[src/rtl/ps2_arrow_decoder_pkg.sv]
// ps2_arrow_pkg: shared types and constants for the PS/2 arrow-key decoder.
//   - dir_t      : 2-bit direction reported on move_dir
//   - held_t     : direction currently held down, with a "none" encoding
//   - rx_state_t : receiver frame state
//   - SC_*       : scan-code constants (prefixes, arrows, WASD)
// The optional WASD decode is controlled by the PS2_ARROW_WASD_EN macro in
// ps2_arrow_decoder.sv; this package only provides the codes.
package ps2_arrow_pkg;

  typedef enum logic [1:0] {
    DIR_UP    = 2'd0,
    DIR_DOWN  = 2'd1,
    DIR_LEFT  = 2'd2,
    DIR_RIGHT = 2'd3
  } dir_t;

  // Bit 2 set means no direction is held; bits [1:0] mirror dir_t otherwise.
  typedef enum logic [2:0] {
    HELD_UP    = 3'd0,
    HELD_DOWN  = 3'd1,
    HELD_LEFT  = 3'd2,
    HELD_RIGHT = 3'd3,
    HELD_NONE  = 3'd4
  } held_t;

  typedef enum logic [1:0] {
    RX_IDLE   = 2'd0,
    RX_DATA   = 2'd1,
    RX_PARITY = 2'd2,
    RX_STOP   = 2'd3
  } rx_state_t;

  localparam logic [7:0] SC_EXT   = 8'hE0;
  localparam logic [7:0] SC_BRK   = 8'hF0;
  localparam logic [7:0] SC_UP    = 8'h75;
  localparam logic [7:0] SC_DOWN  = 8'h72;
  localparam logic [7:0] SC_LEFT  = 8'h6B;
  localparam logic [7:0] SC_RIGHT = 8'h74;
  localparam logic [7:0] SC_W     = 8'h1D;
  localparam logic [7:0] SC_S     = 8'h1B;
  localparam logic [7:0] SC_A     = 8'h1C;
  localparam logic [7:0] SC_D     = 8'h23;

  // PS/2 uses odd parity: data bits plus parity bit must hold an odd count of ones.
  function automatic logic odd_parity_ok(input logic [7:0] data, input logic par);
    return ^{data, par};
  endfunction

endpackage

[src/rtl/ps2_arrow_decoder_rx_frame.sv]
// ps2_rx_frame: PS/2 frame receiver.
//   Synchronises PS2_CLK/PS2_DAT, glitch-filters the clock, strobes on its
//   falling edge and deserialises 11-bit frames (start, 8 data LSB first,
//   odd parity, stop). A stalled frame is aborted after TIMEOUT_CYC cycles.
// Ports:
//   clk, reset          : system clock, synchronous active-high reset
//   PS2_CLK, PS2_DAT    : raw asynchronous keyboard lines
//   rx_byte, rx_valid   : received byte and its one-cycle valid pulse
//   err_parity          : one-cycle pulse on a parity error
//   err_frame           : one-cycle pulse on bad start/stop bit or timeout
module ps2_rx_frame
  import ps2_arrow_pkg::*;
#(
  parameter int FILTER_LEN  = 8,
  parameter int TIMEOUT_CYC = 100000
) (
  input  logic       clk,
  input  logic       reset,
  input  logic       PS2_CLK,
  input  logic       PS2_DAT,
  output logic [7:0] rx_byte,
  output logic       rx_valid,
  output logic       err_parity,
  output logic       err_frame
);

  localparam int FCW = (FILTER_LEN > 1) ? $clog2(FILTER_LEN) : 1;
  localparam int TCW = $clog2(TIMEOUT_CYC + 1);

  logic            r_clk_s1, r_clk_s2, r_dat_s1, r_dat_s2;
  logic            r_filt, r_filt_d;
  logic [FCW-1:0]  r_fcnt;
  logic            w_strobe;
  rx_state_t       r_state, w_state_nx;
  logic [2:0]      r_bitcnt;
  logic [7:0]      r_shift;
  logic            r_par;
  logic [TCW-1:0]  r_to_cnt;
  logic            w_timeout;
  logic            w_valid_nx, w_perr_nx, w_ferr_nx;
  logic            r_rx_valid, r_err_parity, r_err_frame;

  // Two-flop synchronisers; idle PS/2 lines are high.
  always_ff @(posedge clk) begin
    if (reset) begin
      r_clk_s1 <= 1'b1;
      r_clk_s2 <= 1'b1;
      r_dat_s1 <= 1'b1;
      r_dat_s2 <= 1'b1;
    end else begin
      r_clk_s1 <= PS2_CLK;
      r_clk_s2 <= r_clk_s1;
      r_dat_s1 <= PS2_DAT;
      r_dat_s2 <= r_dat_s1;
    end
  end

  // Clock filter: flip only after FILTER_LEN consecutive samples disagree with it.
  always_ff @(posedge clk) begin
    if (reset) begin
      r_filt   <= 1'b1;
      r_filt_d <= 1'b1;
      r_fcnt   <= '0;
    end else begin
      r_filt_d <= r_filt;
      if (r_clk_s2 != r_filt) begin
        if (r_fcnt == FCW'(FILTER_LEN - 1)) begin
          r_filt <= r_clk_s2;
          r_fcnt <= '0;
        end else begin
          r_fcnt <= r_fcnt + FCW'(1);
        end
      end else begin
        r_fcnt <= '0;
      end
    end
  end

  assign w_strobe  = r_filt_d & ~r_filt;
  assign w_timeout = (r_state != RX_IDLE) && !w_strobe &&
                     (r_to_cnt == TCW'(TIMEOUT_CYC - 1));

  // Receiver state register plus registered result pulses.
  always_ff @(posedge clk) begin
    if (reset) begin
      r_state      <= RX_IDLE;
      r_rx_valid   <= 1'b0;
      r_err_parity <= 1'b0;
      r_err_frame  <= 1'b0;
    end else begin
      r_state      <= w_state_nx;
      r_rx_valid   <= w_valid_nx;
      r_err_parity <= w_perr_nx;
      r_err_frame  <= w_ferr_nx;
    end
  end

  // Receiver next-state logic; a timeout overrides everything.
  always_comb begin
    w_state_nx = r_state;
    if (w_timeout) begin
      w_state_nx = RX_IDLE;
    end else if (w_strobe) begin
      case (r_state)
        RX_IDLE:   w_state_nx = r_dat_s2 ? RX_IDLE : RX_DATA;
        RX_DATA:   w_state_nx = (r_bitcnt == 3'd7) ? RX_PARITY : RX_DATA;
        RX_PARITY: w_state_nx = RX_STOP;
        RX_STOP:   w_state_nx = RX_IDLE;
        default:   w_state_nx = RX_IDLE;
      endcase
    end else begin
      w_state_nx = r_state;
    end
  end

  // Receiver result decode, registered above.
  always_comb begin
    w_valid_nx = 1'b0;
    w_perr_nx  = 1'b0;
    w_ferr_nx  = w_timeout;
    if (w_strobe) begin
      case (r_state)
        RX_IDLE: w_ferr_nx = r_dat_s2;
        RX_STOP: begin
          if (!odd_parity_ok(r_shift, r_par)) begin
            w_perr_nx = 1'b1;
          end else if (!r_dat_s2) begin
            w_ferr_nx = 1'b1;
          end else begin
            w_valid_nx = 1'b1;
          end
        end
        default: w_valid_nx = 1'b0;
      endcase
    end else begin
      w_valid_nx = 1'b0;
    end
  end

  // Shift register, bit counter, parity capture and inter-strobe timer.
  always_ff @(posedge clk) begin
    if (reset) begin
      r_bitcnt <= 3'd0;
      r_shift  <= 8'd0;
      r_par    <= 1'b0;
      r_to_cnt <= '0;
    end else begin
      if (r_state == RX_IDLE || w_strobe) begin
        r_to_cnt <= '0;
      end else begin
        r_to_cnt <= r_to_cnt + TCW'(1);
      end
      if (w_strobe) begin
        case (r_state)
          RX_IDLE:   r_bitcnt <= 3'd0;
          RX_DATA: begin
            r_shift  <= {r_dat_s2, r_shift[7:1]};
            r_bitcnt <= r_bitcnt + 3'd1;
          end
          RX_PARITY: r_par <= r_dat_s2;
          default:   r_bitcnt <= 3'd0;
        endcase
      end
    end
  end

  assign rx_byte    = r_shift;
  assign rx_valid   = r_rx_valid;
  assign err_parity = r_err_parity;
  assign err_frame  = r_err_frame;

endmodule

[src/rtl/ps2_arrow_decoder.sv]
// ps2_arrow_decoder: PS/2 keyboard to direction-event front end.
//   Tracks E0/F0 prefixes, keeps the currently held direction, suppresses
//   typematic repeats and presents one event per key press through a 1-deep
//   valid/ready output register.
//   Define PS2_ARROW_WASD_EN to also decode unprefixed W/S/A/D keys.
// Ports:
//   clk, reset           : system clock, synchronous active-high reset
//   PS2_CLK, PS2_DAT     : raw asynchronous keyboard lines
//   move_valid/move_dir  : direction event (0 up, 1 down, 2 left, 3 right)
//   move_ready           : consumer accepts on move_valid & move_ready
//   err_parity/err_frame : one-cycle receive error pulses
//   overflow             : sticky, an event was dropped
module ps2_arrow_decoder
  import ps2_arrow_pkg::*;
#(
  parameter int FILTER_LEN  = 8,
  parameter int TIMEOUT_CYC = 100000
) (
  input  logic       clk,
  input  logic       reset,
  input  logic       PS2_CLK,
  input  logic       PS2_DAT,
  output logic       move_valid,
  output logic [1:0] move_dir,
  input  logic       move_ready,
  output logic       err_parity,
  output logic       err_frame,
  output logic       overflow
);

  logic [7:0] w_rx_byte;
  logic       w_rx_valid, w_err_par, w_err_frm;
  logic       r_ext, r_brk;
  held_t      r_held;
  logic       w_is_prefix, w_is_dir, w_evt;
  dir_t       w_dir;
  logic       r_move_valid, r_overflow;
  dir_t       r_move_dir;

  ps2_rx_frame #(
    .FILTER_LEN  (FILTER_LEN),
    .TIMEOUT_CYC (TIMEOUT_CYC)
  ) u_rx (
    .clk        (clk),
    .reset      (reset),
    .PS2_CLK    (PS2_CLK),
    .PS2_DAT    (PS2_DAT),
    .rx_byte    (w_rx_byte),
    .rx_valid   (w_rx_valid),
    .err_parity (w_err_par),
    .err_frame  (w_err_frm)
  );

  assign w_is_prefix = (w_rx_byte == SC_EXT) || (w_rx_byte == SC_BRK);

  // Classify the received byte against the current extended flag.
  always_comb begin
    w_is_dir = 1'b0;
    w_dir    = DIR_UP;
    if (r_ext) begin
      case (w_rx_byte)
        SC_UP:    begin w_is_dir = 1'b1; w_dir = DIR_UP;    end
        SC_DOWN:  begin w_is_dir = 1'b1; w_dir = DIR_DOWN;  end
        SC_LEFT:  begin w_is_dir = 1'b1; w_dir = DIR_LEFT;  end
        SC_RIGHT: begin w_is_dir = 1'b1; w_dir = DIR_RIGHT; end
        default:  begin w_is_dir = 1'b0; w_dir = DIR_UP;    end
      endcase
    end else begin
`ifdef PS2_ARROW_WASD_EN
      case (w_rx_byte)
        SC_W:    begin w_is_dir = 1'b1; w_dir = DIR_UP;    end
        SC_S:    begin w_is_dir = 1'b1; w_dir = DIR_DOWN;  end
        SC_A:    begin w_is_dir = 1'b1; w_dir = DIR_LEFT;  end
        SC_D:    begin w_is_dir = 1'b1; w_dir = DIR_RIGHT; end
        default: begin w_is_dir = 1'b0; w_dir = DIR_UP;    end
      endcase
`else
      w_is_dir = 1'b0;
`endif
    end
  end

  // A make of a direction other than the one held is a new press.
  assign w_evt = w_rx_valid && !w_is_prefix && w_is_dir && !r_brk &&
                 (r_held != held_t'({1'b0, w_dir}));

  // Prefix flags: set by E0/F0, consumed by the next code, cleared by errors.
  always_ff @(posedge clk) begin
    if (reset) begin
      r_ext <= 1'b0;
      r_brk <= 1'b0;
    end else if (w_err_par || w_err_frm) begin
      r_ext <= 1'b0;
      r_brk <= 1'b0;
    end else if (w_rx_valid) begin
      if (w_rx_byte == SC_EXT) begin
        r_ext <= 1'b1;
      end else if (w_rx_byte == SC_BRK) begin
        r_brk <= 1'b1;
      end else begin
        r_ext <= 1'b0;
        r_brk <= 1'b0;
      end
    end
  end

  // Held direction: updated on makes even when the event itself is dropped.
  always_ff @(posedge clk) begin
    if (reset) begin
      r_held <= HELD_NONE;
    end else if (w_rx_valid && !w_is_prefix && w_is_dir) begin
      if (!r_brk) begin
        r_held <= held_t'({1'b0, w_dir});
      end else if (r_held == held_t'({1'b0, w_dir})) begin
        r_held <= HELD_NONE;
      end
    end
  end

  // 1-deep output register; may reload in the cycle its event is accepted.
  always_ff @(posedge clk) begin
    if (reset) begin
      r_move_valid <= 1'b0;
      r_move_dir   <= DIR_UP;
      r_overflow   <= 1'b0;
    end else if (w_evt) begin
      if (!r_move_valid || move_ready) begin
        r_move_valid <= 1'b1;
        r_move_dir   <= w_dir;
      end else begin
        r_overflow <= 1'b1;
      end
    end else if (r_move_valid && move_ready) begin
      r_move_valid <= 1'b0;
    end
  end

  assign move_valid = r_move_valid;
  assign move_dir   = r_move_dir;
  assign overflow   = r_overflow;
  assign err_parity = w_err_par;
  assign err_frame  = w_err_frm;

endmodule

[config.mk]
export PLATFORM = asap7
export DESIGN_NAME = ps2_arrow_decoder
export DESIGN_NICKNAME = d
export VERILOG_FILES = /design/src/rtl/ps2_arrow_decoder_pkg.sv /design/src/rtl/ps2_arrow_decoder_rx_frame.sv /design/src/rtl/ps2_arrow_decoder.sv
export SDC_FILE = /design/constraint.sdc
export NUM_CORES = 1
export LEC_CHECK = 0
export ABC_AREA = 1
export ABC_CLOCK_PERIOD_IN_PS = 820
export BUFFER_PORTS_ARGS = -buffer_cell BUFx2_ASAP7_75t_R
export CAP_MARGIN = 20
export CORE_MARGIN = 0.75
export CORE_UTILIZATION = 45
export CORNER = TC
export CTS_BUF_LIST = BUFx16f_ASAP7_75t_R
export CTS_CLUSTER_SIZE = 10
export DETAILED_ROUTE_END_ITERATION = 16
export GPL_ROUTABILITY_DRIVEN = 0
export SLEW_MARGIN = 5
export SYNTH_ARGS = -nofsm -noshare
export SYNTH_HDL_FRONTEND = slang
export SYNTH_SLANG_ARGS = --single-unit
[constraint.sdc]
# times in ps, capacitances in fF
create_clock -name clk -period 820 [get_ports clk]
set_clock_uncertainty 20 [all_clocks]
set_input_delay 164 -clock clk [delete_from_list [all_inputs] [get_ports clk]]
set_output_delay 164 -clock clk [all_outputs]
set_load 2 [all_outputs]
[asap7_excerpts/config.mk]
# Excerpt of asap7/config.mk
# A value set with ?= is a default, which the design's own settings replace.
export DONT_USE_CELLS          = *x1p*_ASAP7* *xp*_ASAP7*
export DONT_USE_CELLS          += SDF* ICG*
export MIN_ROUTING_LAYER       ?= M2
export MIN_CLK_ROUTING_LAYER   ?= M4
export MAX_ROUTING_LAYER       ?= M7
[asap7_excerpts/tech.lef]
# Excerpt of asap7/lef/asap7_tech_1x_201209.lef
LAYER M1
  TYPE ROUTING ;
  DIRECTION VERTICAL ;
  PITCH 0.036 ;
  WIDTH 0.018 ;
END M1
LAYER M2
  TYPE ROUTING ;
  DIRECTION HORIZONTAL ;
  WIDTH 0.018 ;
  PITCH 0.045 0.036 ;
END M2
LAYER M3
  TYPE ROUTING ;
  DIRECTION VERTICAL ;
  PITCH 0.036 ;
  WIDTH 0.018 ;
END M3
LAYER M4
  TYPE ROUTING ;
  DIRECTION HORIZONTAL ;
  PITCH 0.048 ;
  WIDTH 0.024 ;
END M4
LAYER M5
  TYPE ROUTING ;
  DIRECTION VERTICAL ;
  PITCH 0.048 ;
  WIDTH 0.024 ;
END M5
LAYER M6
  TYPE ROUTING ;
  DIRECTION HORIZONTAL ;
  PITCH 0.064 ;
  WIDTH 0.032 ;
END M6
LAYER M7
  TYPE ROUTING ;
  DIRECTION VERTICAL ;
  PITCH 0.064 ;
  WIDTH 0.032 ;
  TYPE ROUTING ;
  DIRECTION VERTICAL ;
END M7
# Excerpt of asap7/lef/asap7sc7p5t_28_R_1x_220121a.lef
SITE asap7sc7p5t
  CLASS CORE ;
  SIZE 0.054 BY 0.270 ;
END asap7sc7p5t
[asap7_excerpts/setRC.tcl]
# Excerpt of asap7/setRC.tcl
# kohm/um and fF/um, for estimates until the routed wires are extracted.
set_layer_rc -layer M2 -resistance 4.62311E-02 -capacitance 1.84542E-01
set_layer_rc -layer M3 -resistance 3.63251E-02 -capacitance 1.53955E-01
set_layer_rc -layer M4 -resistance 2.03083E-02 -capacitance 1.89434E-01
set_layer_rc -layer M5 -resistance 1.93005E-02 -capacitance 1.71593E-01
set_layer_rc -layer M6 -resistance 1.18619E-02 -capacitance 1.76146E-01
set_layer_rc -layer M7 -resistance 1.25311E-02 -capacitance 1.47030E-01
set_wire_rc -signal -resistance 3.23151E-02 -capacitance 1.73323E-01
set_wire_rc -clock -resistance 5.13971E-02 -capacitance 1.44549E-01
[asap7_excerpts/cells.lib]
/* Excerpt of the cell library that the flow read, with its values unchanged. It holds, for a
   selection of cell families, the type with the most instances after synthesis of run 1. Some cells
   of the worst setup path after layout of run 1 are included. Some of that path's arcs have their
   delay table, with only the index points near the path's slews and loads. Where several tables fit
   an arc's edges, the slowest sets its delay; tables that set no delay on this path are left out.
   Further tables are examples, with their first few index points only. Units and nominal
   conditions, the same in each file, are given once. Other cells, attributes and tables are
   omitted. */
/* asap7/lib/NLDM/asap7sc7p5t_INVBUF_RVT_TT_nldm_220122.lib.gz */
library (asap7sc7p5t_INVBUF_RVT_TT_nldm_211120) {
  delay_model : table_lookup;
  capacitive_load_unit (1,ff);
  leakage_power_unit : "1pW";
  time_unit : "1ps";
  voltage_unit : "1V";
  input_threshold_pct_fall : 50;
  input_threshold_pct_rise : 50;
  nom_temperature : 25;
  nom_voltage : 0.7;
  output_threshold_pct_fall : 50;
  output_threshold_pct_rise : 50;
  slew_lower_threshold_pct_fall : 10;
  slew_lower_threshold_pct_rise : 10;
  slew_upper_threshold_pct_fall : 90;
  slew_upper_threshold_pct_rise : 90;
  operating_conditions (PVT_0P7V_25C) {
    process : 1;
    temperature : 25;
    voltage : 0.7;
  }
  lu_table_template (delay_template_7x7_x1) {
    variable_1 : input_net_transition;
    variable_2 : total_output_net_capacitance;
  }
  power_lut_template (power_template_7x7_x1) {
    variable_1 : input_transition_time;
    variable_2 : total_output_net_capacitance;
  }
  cell (BUFx2_ASAP7_75t_R) {
    area : 0.0729;
    pin (Y) {
      direction : output;
      function : "A";
      timing () {
        related_pin : "A";
        timing_sense : positive_unate;
        timing_type : combinational;
        cell_rise (delay_template_7x7_x1) {
          index_1 ("5, 10");
          index_2 ("5.76, 11.52, 23.04, 46.08");
          values ( \
            "26.5415, 38.1179, 60.9729, 106.576", \
            "28.3809, 39.8884, 62.7182, 108.327" \
          );
        }
      }
    }
    pin (A) {
      direction : input;
      capacitance : 0.534279;
    }
  }
  cell (INVx1_ASAP7_75t_R) {
    area : 0.04374;
    leakage_power () {
      value : 51.1588;
    }
    pin (Y) {
      direction : output;
      function : "!A";
      timing () {
        related_pin : "A";
        timing_sense : negative_unate;
        timing_type : combinational;
        cell_fall (delay_template_7x7_x1) {
          index_1 ("40, 80, 160");
          index_2 ("11.52, 23.04, 46.08");
          values ( \
            "53.655, 90.7296, 165.181", \
            "68.0362, 105.158, 179.514", \
            "92.1292, 134.491, 208.906" \
          );
        }
      }
      internal_power () {
        related_pin : "A";
        rise_power (power_template_7x7_x1) {
          index_1 ("5, 10");
          index_2 ("0.72, 1.44");
          values ( \
            "0.121576, 0.124757", \
            "0.116237, 0.119238" \
          );
        }
      }
    }
    pin (A) {
      direction : input;
      capacitance : 0.619928;
    }
  }
}
/* asap7/lib/NLDM/asap7sc7p5t_OA_RVT_TT_nldm_211120.lib.gz */
library (asap7sc7p5t_OA_RVT_TT_nldm_211120) {
  lu_table_template (delay_template_7x7_x1) {
    variable_1 : input_net_transition;
    variable_2 : total_output_net_capacitance;
  }
  cell (OA211x2_ASAP7_75t_R) {
    area : 0.11664;
    pin (Y) {
      direction : output;
      function : "(A1 * B * C) + (A2 * B * C)";
      timing () {
        related_pin : "C";
        timing_sense : positive_unate;
        timing_type : combinational;
        when : "(A1 * A2 * B)";
        cell_fall (delay_template_7x7_x1) {
          index_1 ("80, 160");
          index_2 ("1.44, 2.88");
          values ( \
            "64.0913, 68.2256", \
            "86.499, 91.0953" \
          );
        }
      }
    }
    pin (A1) {
      direction : input;
      capacitance : 0.488092;
    }
    pin (A2) {
      direction : input;
      capacitance : 0.516908;
    }
    pin (B) {
      direction : input;
      capacitance : 0.393812;
    }
    pin (C) {
      direction : input;
      capacitance : 0.404454;
    }
  }
  cell (OA21x2_ASAP7_75t_R) {
    area : 0.10206;
    leakage_power () {
      value : 177.822;
    }
    pin (Y) {
      direction : output;
      function : "(A1 * B) + (A2 * B)";
    }
    pin (A1) {
      direction : input;
      capacitance : 0.554684;
    }
    pin (A2) {
      direction : input;
      capacitance : 0.584891;
    }
    pin (B) {
      direction : input;
      capacitance : 0.572654;
    }
  }
}
/* asap7/lib/NLDM/asap7sc7p5t_SEQ_RVT_TT_nldm_220123.lib */
library (asap7sc7p5t_SEQ_RVT_TT_nldm_220123) {
  power_lut_template (passive_power_template_7x1) {
    variable_1 : input_transition_time;
  }
  cell (DFFHQNx1_ASAP7_75t_R) {
    area : 0.2916;
    leakage_power () {
      value : 229.737;
    }
    pin (QN) {
      direction : output;
      function : "IQN";
    }
    pin (CLK) {
      direction : input;
      capacitance : 0.474736;
      internal_power () {
        when : "(!D * !QN)";
        fall_power (passive_power_template_7x1) {
          index_1 ("5, 10");
          values ( \
            "0.573837, 0.570405" \
          );
        }
      }
    }
    pin (D) {
      direction : input;
      capacitance : 0.558822;
    }
    ff (IQN,IQNN) {
      clocked_on : "CLK";
      next_state : "!D";
    }
  }
}
/* asap7/lib/NLDM/asap7sc7p5t_SIMPLE_RVT_TT_nldm_211120.lib.gz */
library (asap7sc7p5t_SIMPLE_RVT_TT_nldm_211120) {
  lu_table_template (delay_template_7x7_x1) {
    variable_1 : input_net_transition;
    variable_2 : total_output_net_capacitance;
  }
  cell (AND2x2_ASAP7_75t_R) {
    area : 0.08748;
    pin (Y) {
      direction : output;
      function : "(A * B)";
      timing () {
        related_pin : "B";
        timing_sense : positive_unate;
        timing_type : combinational;
        cell_fall (delay_template_7x7_x1) {
          index_1 ("20, 40, 80");
          index_2 ("1.44, 2.88");
          values ( \
            "24.3725, 27.4639", \
            "30.8326, 34.0313", \
            "39.9316, 43.3393" \
          );
        }
      }
    }
    pin (A) {
      direction : input;
      capacitance : 0.483326;
    }
    pin (B) {
      direction : input;
      capacitance : 0.526322;
    }
  }
  cell (NAND2x1_ASAP7_75t_R) {
    area : 0.08748;
    leakage_power () {
      value : 91.2355;
    }
    pin (Y) {
      direction : output;
      function : "(!A) + (!B)";
    }
    pin (A) {
      direction : input;
      capacitance : 0.990183;
    }
    pin (B) {
      direction : input;
      capacitance : 0.990331;
    }
  }
  cell (NOR2x1_ASAP7_75t_R) {
    area : 0.08748;
    leakage_power () {
      value : 82.0628;
    }
    pin (Y) {
      direction : output;
      function : "(!A * !B)";
    }
    pin (A) {
      direction : input;
      capacitance : 1.00136;
    }
    pin (B) {
      direction : input;
      capacitance : 1.01718;
    }
  }
}
; Use of the excerpt's cells after synthesis of run 1
[synth_cell_usage]
columns = lib_cell, count, area_um2
row1 = INVx1, 60, 2.624
row2 = DFFHQNx1, 52, 15.163
row3 = NAND2x1, 30, 2.624
row4 = NOR2x1, 29, 2.537
row5 = OA21x2, 20, 2.041
row6 = AND2x2, 9, 0.787
row7 = OA211x2, 6, 0.700
row8 = BUFx2, 5, 0.364
row9 = other types (24), 111, 13.472
row10 = total, 322, 40.314

; Slew, load and delay along the final worst setup path of run 1
; With extracted wires. A load is pins plus wire; the timer also models wire resistance, so a delay can differ from the table's value at that load.
[layout_path_start]
path_type = input to register
port_arrival_ps = 164.0
[layout_arcs]
columns = lib_cell, pins, edge_in_out, input_wire_delay_ps, input_slew_ps, fanout, load_cap_fF, arc_delay_ps
row1 = BUFx2, A to Y, rise to rise, 0.0, 0.1, 11, 12.69, 37.3
row2 = INVx1, A to Y, rise to fall, 2.1, 63.2, 22, 18.26, 82.7
row3 = OA211x2, C to Y, fall to fall, 0.7, 136.7, 3, 1.87, 81.3
row4 = AND2x2, B to Y, fall to fall, 0.1, 20.6, 1, 0.67, 22.9
[layout_path_end]
arrival_time_ps = 391.2
required_time_ps = 835.0
setup_slack_ps = 443.8

==> impl_metrics.toml, run 1 <==
[status]
outcome = "finished, final reports clean"

[route]
drt_iter0_markers = 29
wl_per_cell_um = 1.35
num_vias = 2333
finalWirelength_um = 542
ant_nets = 0
avgViaCountPerCell = 5.80
first_pass_iters = 2
drc = 0

[synthesis]
synth_top_area_share_pct = 37.6
synthCells = 322
synth_area_um2 = 40.3
synth_top_area_cell = "DFFHQNx1"
synth_area_per_cell_um2 = 0.125
synth_area_leaders = "DFFHQNx1 38%, INVx1 6.5%, NAND2x1 6.5%"
synth_common_cells = "60 x INVx1, 52 x DFFHQNx1, 30 x NAND2x1"
synthFlopType = "DFFHQNx1"
synth_cell_types = 32
async_flop_share_pct = 0
ys_seq_area_share_pct = 37.6
syn-num-nets = 327
synth_seq_cells = 52
ys.warnings.count = 1
synth.most_common_cell = "INVx1"

[place]
post-place-ws_ps = 397
hpwl_um = 418
port_buffers = 10
dpl.cell_count = 394

[timing]
fin_crit_sh_pct = 45.9
fmax_ghz = 2.66
setup_ws_ps = 444
rsz0062_at_grt = "no"
finalSetupTns_ps = 0
tightestPinTransition_ps = 174
period_minus_slack_ps = 376
maxSlewViolCount = 0
slew_headroom_pct = 45.8
hold_violations = 0
setup_viol = 0

[worst_setup_path]
arrival_ps = 391
worst-setup-path-type = "in2reg"
worst-path-buf-inv = 2
r2r_cells = 7
crit_cells = 4
end_kind = "flip-flop"
cp_slowest_cell = "INVx1"
crit_required_ps = 835
startpoint_type = "primary input"
cp_cell_sequence = "BUFx2 > INVx1 > OA211x2 > AND2x2"
path_delay_family = "buffers and inverters"
path_max_fanout = 22
cpPeakStageDelay_ps = 83

[global_routing]
grt_pass1_vias = 2295
grt-ovfl-total = 0
grt_max_degree = 23
grt_usage_pct = 5.96
grt_pass1_wl_um = 961

[floorplanning]
coreArea_um2 = 86.8
die_area_um2 = 120
fp.dieW_um = 11.0
rows = 34
num_io_pins = 11
initial_core_util_pct = 46.5
die_y_um = 11.0

[power_and_ir_drop]
p_leak_uw = 0.0410
ir_drop_mv = 1.30
power_density_nw_per_um2 = 3530

[cells_and_area]
area_growth_syn_to_layout_pct = 10.5
antennaDiodeCount = 0
nets = 338
drive_above_1_share_pct = 26.0
final_cells = 402
fillCellCount = 472

[cts]
htree_levels = 2
clk_latency_ps = 41
numCtsBuffers = 5
cts_hold_buf = 0
tritoncts = "built"
post-cts-setup-buffers = 0
cts_num_sinks = 52
path_clk_slew_ps = 12
clockBufferDepth = 2
ctsResizeCount = 0
cts_root_buf = "BUFx16f"

[min_path]
hp-class = "reg2reg"
min_path_cells = 1

[job]
drv_cap = 0
## power breakdown
part / switching (uW) / internal, uW / leakage, uW / total (uW)
logic: 1.36 / 0.834 / 0.0265 / 2.22
clock network: 27.9 / 51.0 / 0.00315 / 78.9
registers: 0.175 / 76.0 / 0.0114 / 76.2
## per-layer routing
| metal | track usage (%) | routed length [um] |
|---|---|---|
| M4 | 1.66 | 18 |
| M5 | 1.59 | 9 |
| M6 | 0 | 0 |
| M3 | 11.5 | 265 |
| M2 | 14.2 | 249 |
| M7 | 0 | 0 |
## worst paths after layout
kind         slack (ps)                     start                           end
max reg2reg         492  u_rx.r_filt$_SDFFE_PP1P_  u_rx.r_to_cnt[12]$_SDFF_PP0_
min reg2reg          26  u_rx.r_dat_s1$_SDFF_PP1_      u_rx.r_dat_s2$_SDFF_PP1_
min                  26  u_rx.r_dat_s1$_SDFF_PP1_      u_rx.r_dat_s2$_SDFF_PP1_
max                 444                     reset     u_rx.r_fcnt[0]$_SDFF_PP0_
## cell families after synthesis
kind of cell | Yosys count | synth area share (%)
DFF | 52 | 37.6
AOI/OAI and AO/OA | 65 | 17.9
and+or+nand+nor | 124 | 31.3
buffers and inverters | 69 | 8.32
xor gates and xnor gates | 12 | 4.81
## per-stage QoR
| stage | hold WS, ps | instance area [um^2] | power, uW | utilization, % |
|---|---|---|---|---|
| 3_5_place_dp | 26.3 | 42.5 | 80.4 | 49.0 |
| 2_1_floorplan | 25.7 | 40.3 | 80.0 | - |
| 6_report | 25.9 | 44.5 | 157 | 51.3 |
| 3_3_place_gp | 26.0 | 42.5 | 80.4 | 49.0 |
| 4_1_cts | 26.3 | 44.5 | 159 | 51.3 |
| 5_1_grt | 27.1 | 44.5 | 161 | 51.3 |
## cells in the final DEF, fill, tap and decap left out
cell / n
AND2x2: 9
AND2x4: 1
AND3x1: 17
AND4x1: 1
AO21x1: 7
AO22x1: 2
AOI211x1: 1
AOI21x1: 14
BUFx16f: 6
BUFx2: 10
DFFHQNx1: 52
INVx1: 61
INVx2: 2
INVx3: 1
INVx4: 1
NAND2x1: 30
NAND2x2: 7
NAND3x1: 7
NOR2x1: 29
NOR2x2: 11
NOR3x1: 1
OA211x2: 6
OA21x2: 20
OAI21x1: 13
OAI22x1: 2
OR2x2: 2
OR3x1: 5
OR4x1: 3
OR5x1: 1
XNOR2x2: 2
XOR2x1: 1
XOR2x2: 9
## final cells by class
type                            count  area (um^2)  area share (%)
Sequential cell                    52         15.2            34.0
Tap cell                           68         1.98            4.45
Multi-Input combinational cell    201         21.8            48.9
Clock buffer                        6         1.92            4.32
Inverter                           63         2.84            6.38
Clock inverter                      2        0.102           0.229
Timing Repair Buffer               10        0.729            1.64
## flip-flops by register name, indices dropped and copies added (netlist names), 2 cells and up
signal / cells
move_dir: 2
r_held: 3
u_rx.r_bitcnt: 3
u_rx.r_fcnt: 3
u_rx.r_state: 2
u_rx.r_to_cnt: 17
u_rx.rx_byte: 8
Power figures use the tool's default switching activity.
==> inputs of run 2 (changes only) <==
Settings changed: ABC_CLOCK_PERIOD_IN_PS 820 to 380.
Clock period 820 ps to 380 ps, I/O delays scaled along.
==> run 2 against run 1 <==
  * Flip-flop and latch count unchanged
  * Critical endpoint is now u_rx.r_to_cnt[13]$_SDFF_PP0_
  * Global-route usage hardly changed
  * Highest routed layer unchanged
  * Largest cell class unchanged
  * Final cell count increased by 1.2%
  * Setup slack lost 380 ps
  * Sequential share of layout area decreased by 0.14 points
  * Largest power group is now sequential cells
==> impl_metrics.toml, run 2 (synthesis results as in run 1) <==
[global_routing]
grt_usage_pct = 5.94
grt_pass1_vias = 2296
grt_pass1_wl_um = 964
grt_max_degree = 16
grt-ovfl-total = 0

[floorplanning]
die_y_um = 11.0
fp.dieW_um = 11.0
die_area_um2 = 120
num_io_pins = 11
coreArea_um2 = 86.8
rows = 34
initial_core_util_pct = 46.5

[cts]
clk_latency_ps = 41
post-cts-setup-buffers = 0
cts_hold_buf = 0
ctsResizeCount = 0
numCtsBuffers = 5
cts_root_buf = "BUFx16f"
cts_num_sinks = 52
tritoncts = "built"
clockBufferDepth = 2
htree_levels = 2
path_clk_slew_ps = 12

[worst_setup_path]
startpoint_type = "flip-flop"
r2r_slack_ps = 67
path_max_fanout = 4
crit_required_ps = 389
end_kind = "flip-flop"
path_delay_family = "simple AND/OR/NAND/NOR gates"
path_common_cell = "NOR2x2"
worst-setup-path-type = "reg2reg"
arrival_ps = 322
cp_cell_sequence = "NOR2x2 > NAND2x2 > NOR2x2 > NAND2x2 > NOR2x2 > NAND2x2 > NOR2x2 > NAND2x2 > NOR2x2 > AND2x4 > NOR2x2"
r2r_cells = 11
reg2reg_to = "u_rx.r_to_cnt[13]$_SDFF_PP0_"
cpPeakStageDelay_ps = 65
worst-path-buf-inv = 0
reg2reg_from = "u_rx.r_to_cnt[0]$_SDFF_PP0_"
cp_slowest_cell = "DFFHQNx1"

[cells_and_area]
final_common_cell = "INVx1"
drive_above_1_share_pct = 27.1
largest_reg_flops = 17
final_area_um2 = 44.7
largest_register = "u_rx.r_to_cnt"
antennaDiodeCount = 0
nets = 343
final_cell_mix = "61 x INVx1, 52 x DFFHQNx1, 30 x NAND2x1"
final_cells = 407
area_growth_syn_to_layout_pct = 11.0

[route]
finalWirelength_um = 532
drt_iter0_markers = 46
num_vias = 2355
wl_per_cell_um = 1.31
ant_nets = 0
avgViaCountPerCell = 5.79
drc = 0
first_pass_iters = 2

[timing]
period_minus_slack_ps = 313
fin_crit_sh_pct = 82.4
setup_viol = 0
tightestPinTransition_ps = 83.1
finalSetupTns_ps = 0
hold_violations = 0
rsz0062_at_grt = "no"
fmax_ghz = 3.19
slew_headroom_pct = 74.0
maxSlewViolCount = 0

[job]
drv_cap = 0

[place]
dpl_cell_area_um2 = 43.0
dpl.cell_count = 399
hpwl_um = 423
port_buffers = 10

[min_path]
min_delay_worst_endpoint = "u_rx.r_dat_s2$_SDFF_PP1_"
min_path_cells = 1
hp-class = "reg2reg"
hp-start = "u_rx.r_dat_s1$_SDFF_PP1_"

[power_and_ir_drop]
ir_drop_mv = 3.36
p_leak_uw = 0.0413
power_density_nw_per_um2 = 7220

[status]
outcome = "finished, final reports clean"
==> run 2: cell types whose count changed in the layout (fill, tap and decap cells not counted), sizes merged <==
cell / previous run / this run
BUF: 16 / 20
INV: 65 / 66
==> run 2: area by class of cell <==
cell class,instances,area [um^2]
clock inverter,3,0.175
tap,68,1.98
sequential,52,15.2
timing repair buffer,15,1.17
multi-input combinational,201,21.8
clock buffer,5,1.60
fill,458,42.0
inverter,63,2.84
==> run 2: worst max-delay path by stage <==
stage                                            from                           end  cells after the start
final                     u_rx.r_to_cnt[0]$_SDFF_PP0_  u_rx.r_to_cnt[13]$_SDFF_PP0_                     11
after global routing      u_rx.r_to_cnt[0]$_SDFF_PP0_  u_rx.r_to_cnt[13]$_SDFF_PP0_                     11
after CTS                 u_rx.r_to_cnt[0]$_SDFF_PP0_  u_rx.r_to_cnt[13]$_SDFF_PP0_                     11
after detailed placement  u_rx.r_to_cnt[0]$_SDFF_PP0_  u_rx.r_to_cnt[13]$_SDFF_PP0_                     11
after global placement    u_rx.r_to_cnt[0]$_SDFF_PP0_  u_rx.r_to_cnt[13]$_SDFF_PP0_                     11
after floorplan           u_rx.r_to_cnt[0]$_SDFF_PP0_  u_rx.r_to_cnt[13]$_SDFF_PP0_                     11
==> run 2: report_power, final <==
group / switching (uW) / internal (uW)
clock network: 59.8 / 93.2
logic: 3.13 / 2.37
registers: 0.371 / 164
==> run 2: routing by layer <==
metal  wire (um)  vias to the layer above  global-route usage [%]
M6             0                        0                       0
M3           256                       61                    11.7
M2           239                     1242                    14.2
M1             -                     1044                       -
M5             6                        0                    1.25
M7             0                        -                       0
M4            30                        8                    1.60
==> run 2: metrics by stage <==
stage,worst slack [ps],utilization [%],hold WS [ps],total power [uW]
after detailed placement,61.3,49.5,26.0,174
after global placement,65.4,49.5,25.9,174
final,66.7,51.6,26.1,323
after CTS,66.0,51.6,26.1,326
after floorplan,73.6,-,25.7,173
after global routing,53.3,51.6,28.4,330
==> run 2: worst register-to-register path: cells and delay by family, from the launching register on <==
kind             cells  stage delay [ps]
flip-flops           1               65
AND/OR/NAND/NOR     11              216
==> inputs of run 3 (changes only) <==
Settings changed: ABC_AREA 1 to 0, ABC_CLOCK_PERIOD_IN_PS 380 to 320.
Clock period 380 ps to 320 ps, I/O delays scaled along.
==> run 3 against run 2 <==
  * Critical path type unchanged
  * Non-clock buffer count up 32
  * The run now ends with setup timing unresolved
  * Routed wire length up 2.6%
  * Total power up 25%
  * Global-route usage up 0.58 points
  * Largest cell class unchanged
  * Fmax down 9.6%
  * Sequential share of layout area up 1.7 points
  * Cell area down 4.7%
  * Synthesized area down 12%
  * Largest power group is now clock
==> impl_metrics.toml, run 3 <==
[place]
port_buffers = 10
hpwl_um = 400

[power_and_ir_drop]
ir_drop_mv = 3.55
switchingPower_uw = 75.4
power_density_nw_per_um2 = 9440
power.internal_uw = 327
seqPwrFrac_pct = 48.5
p_leak_uw = 0.0451
p_comb_share_pct = 1.5
power_frac_clock_pct = 50.0
swShare_pct = 18.7

[cells_and_area]
antennaDiodeCount = 0
final_cell_mix = "52 x DFFHQNx1, 37 x BUFx3, 28 x NAND2x1"
drive_above_1_share_pct = 36.5
final_util_pct = 56.1
largest_register = "u_rx.r_to_cnt"
area_growth_syn_to_layout_pct = 20.7
fillCellCount = 407
largest_reg_flops = 17
multiInputGateArea_um2 = 18.4
final_common_cell = "DFFHQNx1"
layout.area.seq_um2 = 15.2
nets = 315

[synthesis]
syn-num-nets = 270
synth_top_area_share_pct = 42.9
synth.most_common_cell = "DFFHQNx1"
synth_seq_cells = 52
synthFlopType = "DFFHQNx1"
ys_seq_area_share_pct = 42.9
synth_area_per_cell_um2 = 0.133
synth_top_area_cell = "DFFHQNx1"
synth_area_um2 = 35.3
synthCells = 265
ys.warnings.count = 1
synth_area_leaders = "DFFHQNx1 43%, NAND2x1 6.9%, AND3x1 5.5%"
synth_cell_types = 29
async_flop_share_pct = 0
synth_common_cells = "52 x DFFHQNx1, 28 x NAND2x1, 27 x INVx1"

[global_routing]
grt_pass1_vias = 2167
grt_max_degree = 21
grt_pass1_wl_um = 922
grt-ovfl-total = 0
grt_usage_pct = 6.53

[worst_setup_path]
path_common_cell = "OR5x1"
cp-startpoint = "u_rx.r_to_cnt[2]$_SDFF_PP0_"
startpoint_type = "flip-flop"
arrival_ps = 355
cpPeakStageDelay_ps = 59
cp_cell_sequence = "OR5x1 > OR5x1 > OR5x1 > OR3x1 > OR2x2 > XOR2x2 > AND2x4"
end_kind = "flip-flop"
worst-setup-path-type = "reg2reg"
crit_required_ps = 328
cp_slowest_cell = "OR5x1"
path_max_fanout = 4
reg2reg_from = "u_rx.r_to_cnt[2]$_SDFF_PP0_"

[cts]
clockBufferDepth = 2
htree_levels = 2
numCtsBuffers = 5
ctsResizeCount = 0
path_clk_slew_ps = 14
tritoncts = "built"
clk_latency_ps = 42
cts_root_buf = "BUFx16f"
cts_num_sinks = 52

[min_path]
hp-class = "in2reg"
hp-start = "PS2_DAT"

[route]
num_vias = 2323
finalWirelength_um = 546
first_pass_iters = 4
wl_per_cell_um = 1.46
drc = 0
avgViaCountPerCell = 6.21
ant_nets = 0
drt_iter0_markers = 62

[floorplanning]
die_y_um = 10.4
rows = 32
initial_core_util_pct = 46.4
coreArea_um2 = 76.0
die_area_um2 = 107
num_io_pins = 11
fp.dieW_um = 10.4

[job]
drv_cap = 0

[timing]
tightestPinTransition_ps = 126
period_minus_slack_ps = 347
fmax_ghz = 2.88
setup_viol = 3
setup_ws_ps = -26.6
finalSetupTns_ps = -33.2
maxSlewViolCount = 0
rsz0062_at_grt = "yes"
fin_crit_sh_pct = 108
slew_headroom_pct = 60.6
hold_violations = 0

[status]
outcome = "complete, but fails checks"
violations = "setup timing"
## run 3: timing repair
| item | 4_1_cts | 5_1_grt |
|---|---|---|
| endpoints found under the hold margin | 0 | 0 |
| pin swaps | 3 | 5 |
| hold buffers | 0 | 0 |
| endpoints found under the setup margin | 4 | 9 |
| setup buffers | 3 | 4 |
## run 3: area by class of cell
class                           count  area share (%)
Timing Repair Buffer               47            9.30
Sequential cell                    52            35.6
Tap cell                           64            4.38
Clock inverter                      1           0.137
Multi-Input combinational cell    177            43.2
Clock buffer                        6            4.51
Inverter                           27            2.87
## run 3: per-stage QoR
stage	std cells	setup slack, ps	hold WS (ps)	instance area, um^2	total power (uW)
floorplan	265	-65.7	25.7	35.5	205
global placement	360	-53.2	26.1	40.0	206
detailed placement	360	-54.7	26.6	40.0	206
CTS	370	-34.3	24.2	42.3	405
global route	374	-35.5	23.0	42.6	411
finish	374	-26.6	24.2	42.6	403
## run 3: cells by family after synthesis
logic type / count (synthesis) / share of synthesized area (%)
AND/OR/NAND/NOR: 113 / 29.9
flip-flops: 52 / 42.9
AO/OA/AOI/OAI: 50 / 15.6
buffers and inverters: 36 / 5.20
XOR/XNOR: 14 / 6.36
## run 3: power by group through the flow
stage | clock (uW) | combinational (uW) | sequential, uW
after CTS | 204 | 6.05 | 195
after global placement | 0 | 6.07 | 200
after global routing | 209 | 6.40 | 195
final | 201 | 5.97 | 195
after floorplan | 0 | 4.58 | 200
after detailed placement | 0 | 6.03 | 200
## run 3: routing by layer
layer	global-route usage [%]	routed length, um
M7	0	0
M6	0	0
M4	1.94	25
M5	1.51	8
M2	15.2	250
M3	13.0	261
## run 3: path summary, 6_finish.rpt
check | cells after the start | end | slack [ps]
setup / recovery | 7 | u_rx.r_to_cnt[16]$_SDFF_PP0_ | -27
hold / removal | 2 | u_rx.r_dat_s1$_SDFF_PP1_ | 24
setup reg to reg | 7 | u_rx.r_to_cnt[16]$_SDFF_PP0_ | -27
hold reg to reg | 1 | u_rx.r_clk_s2$_SDFF_PP1_ | 26
## run 3: critical path, delay by kind of cell, from the launching register on
family           cells  cell delay [ps]
AND/OR/NAND/NOR      6              226
flip-flops           1               52
XOR/XNOR             1               33
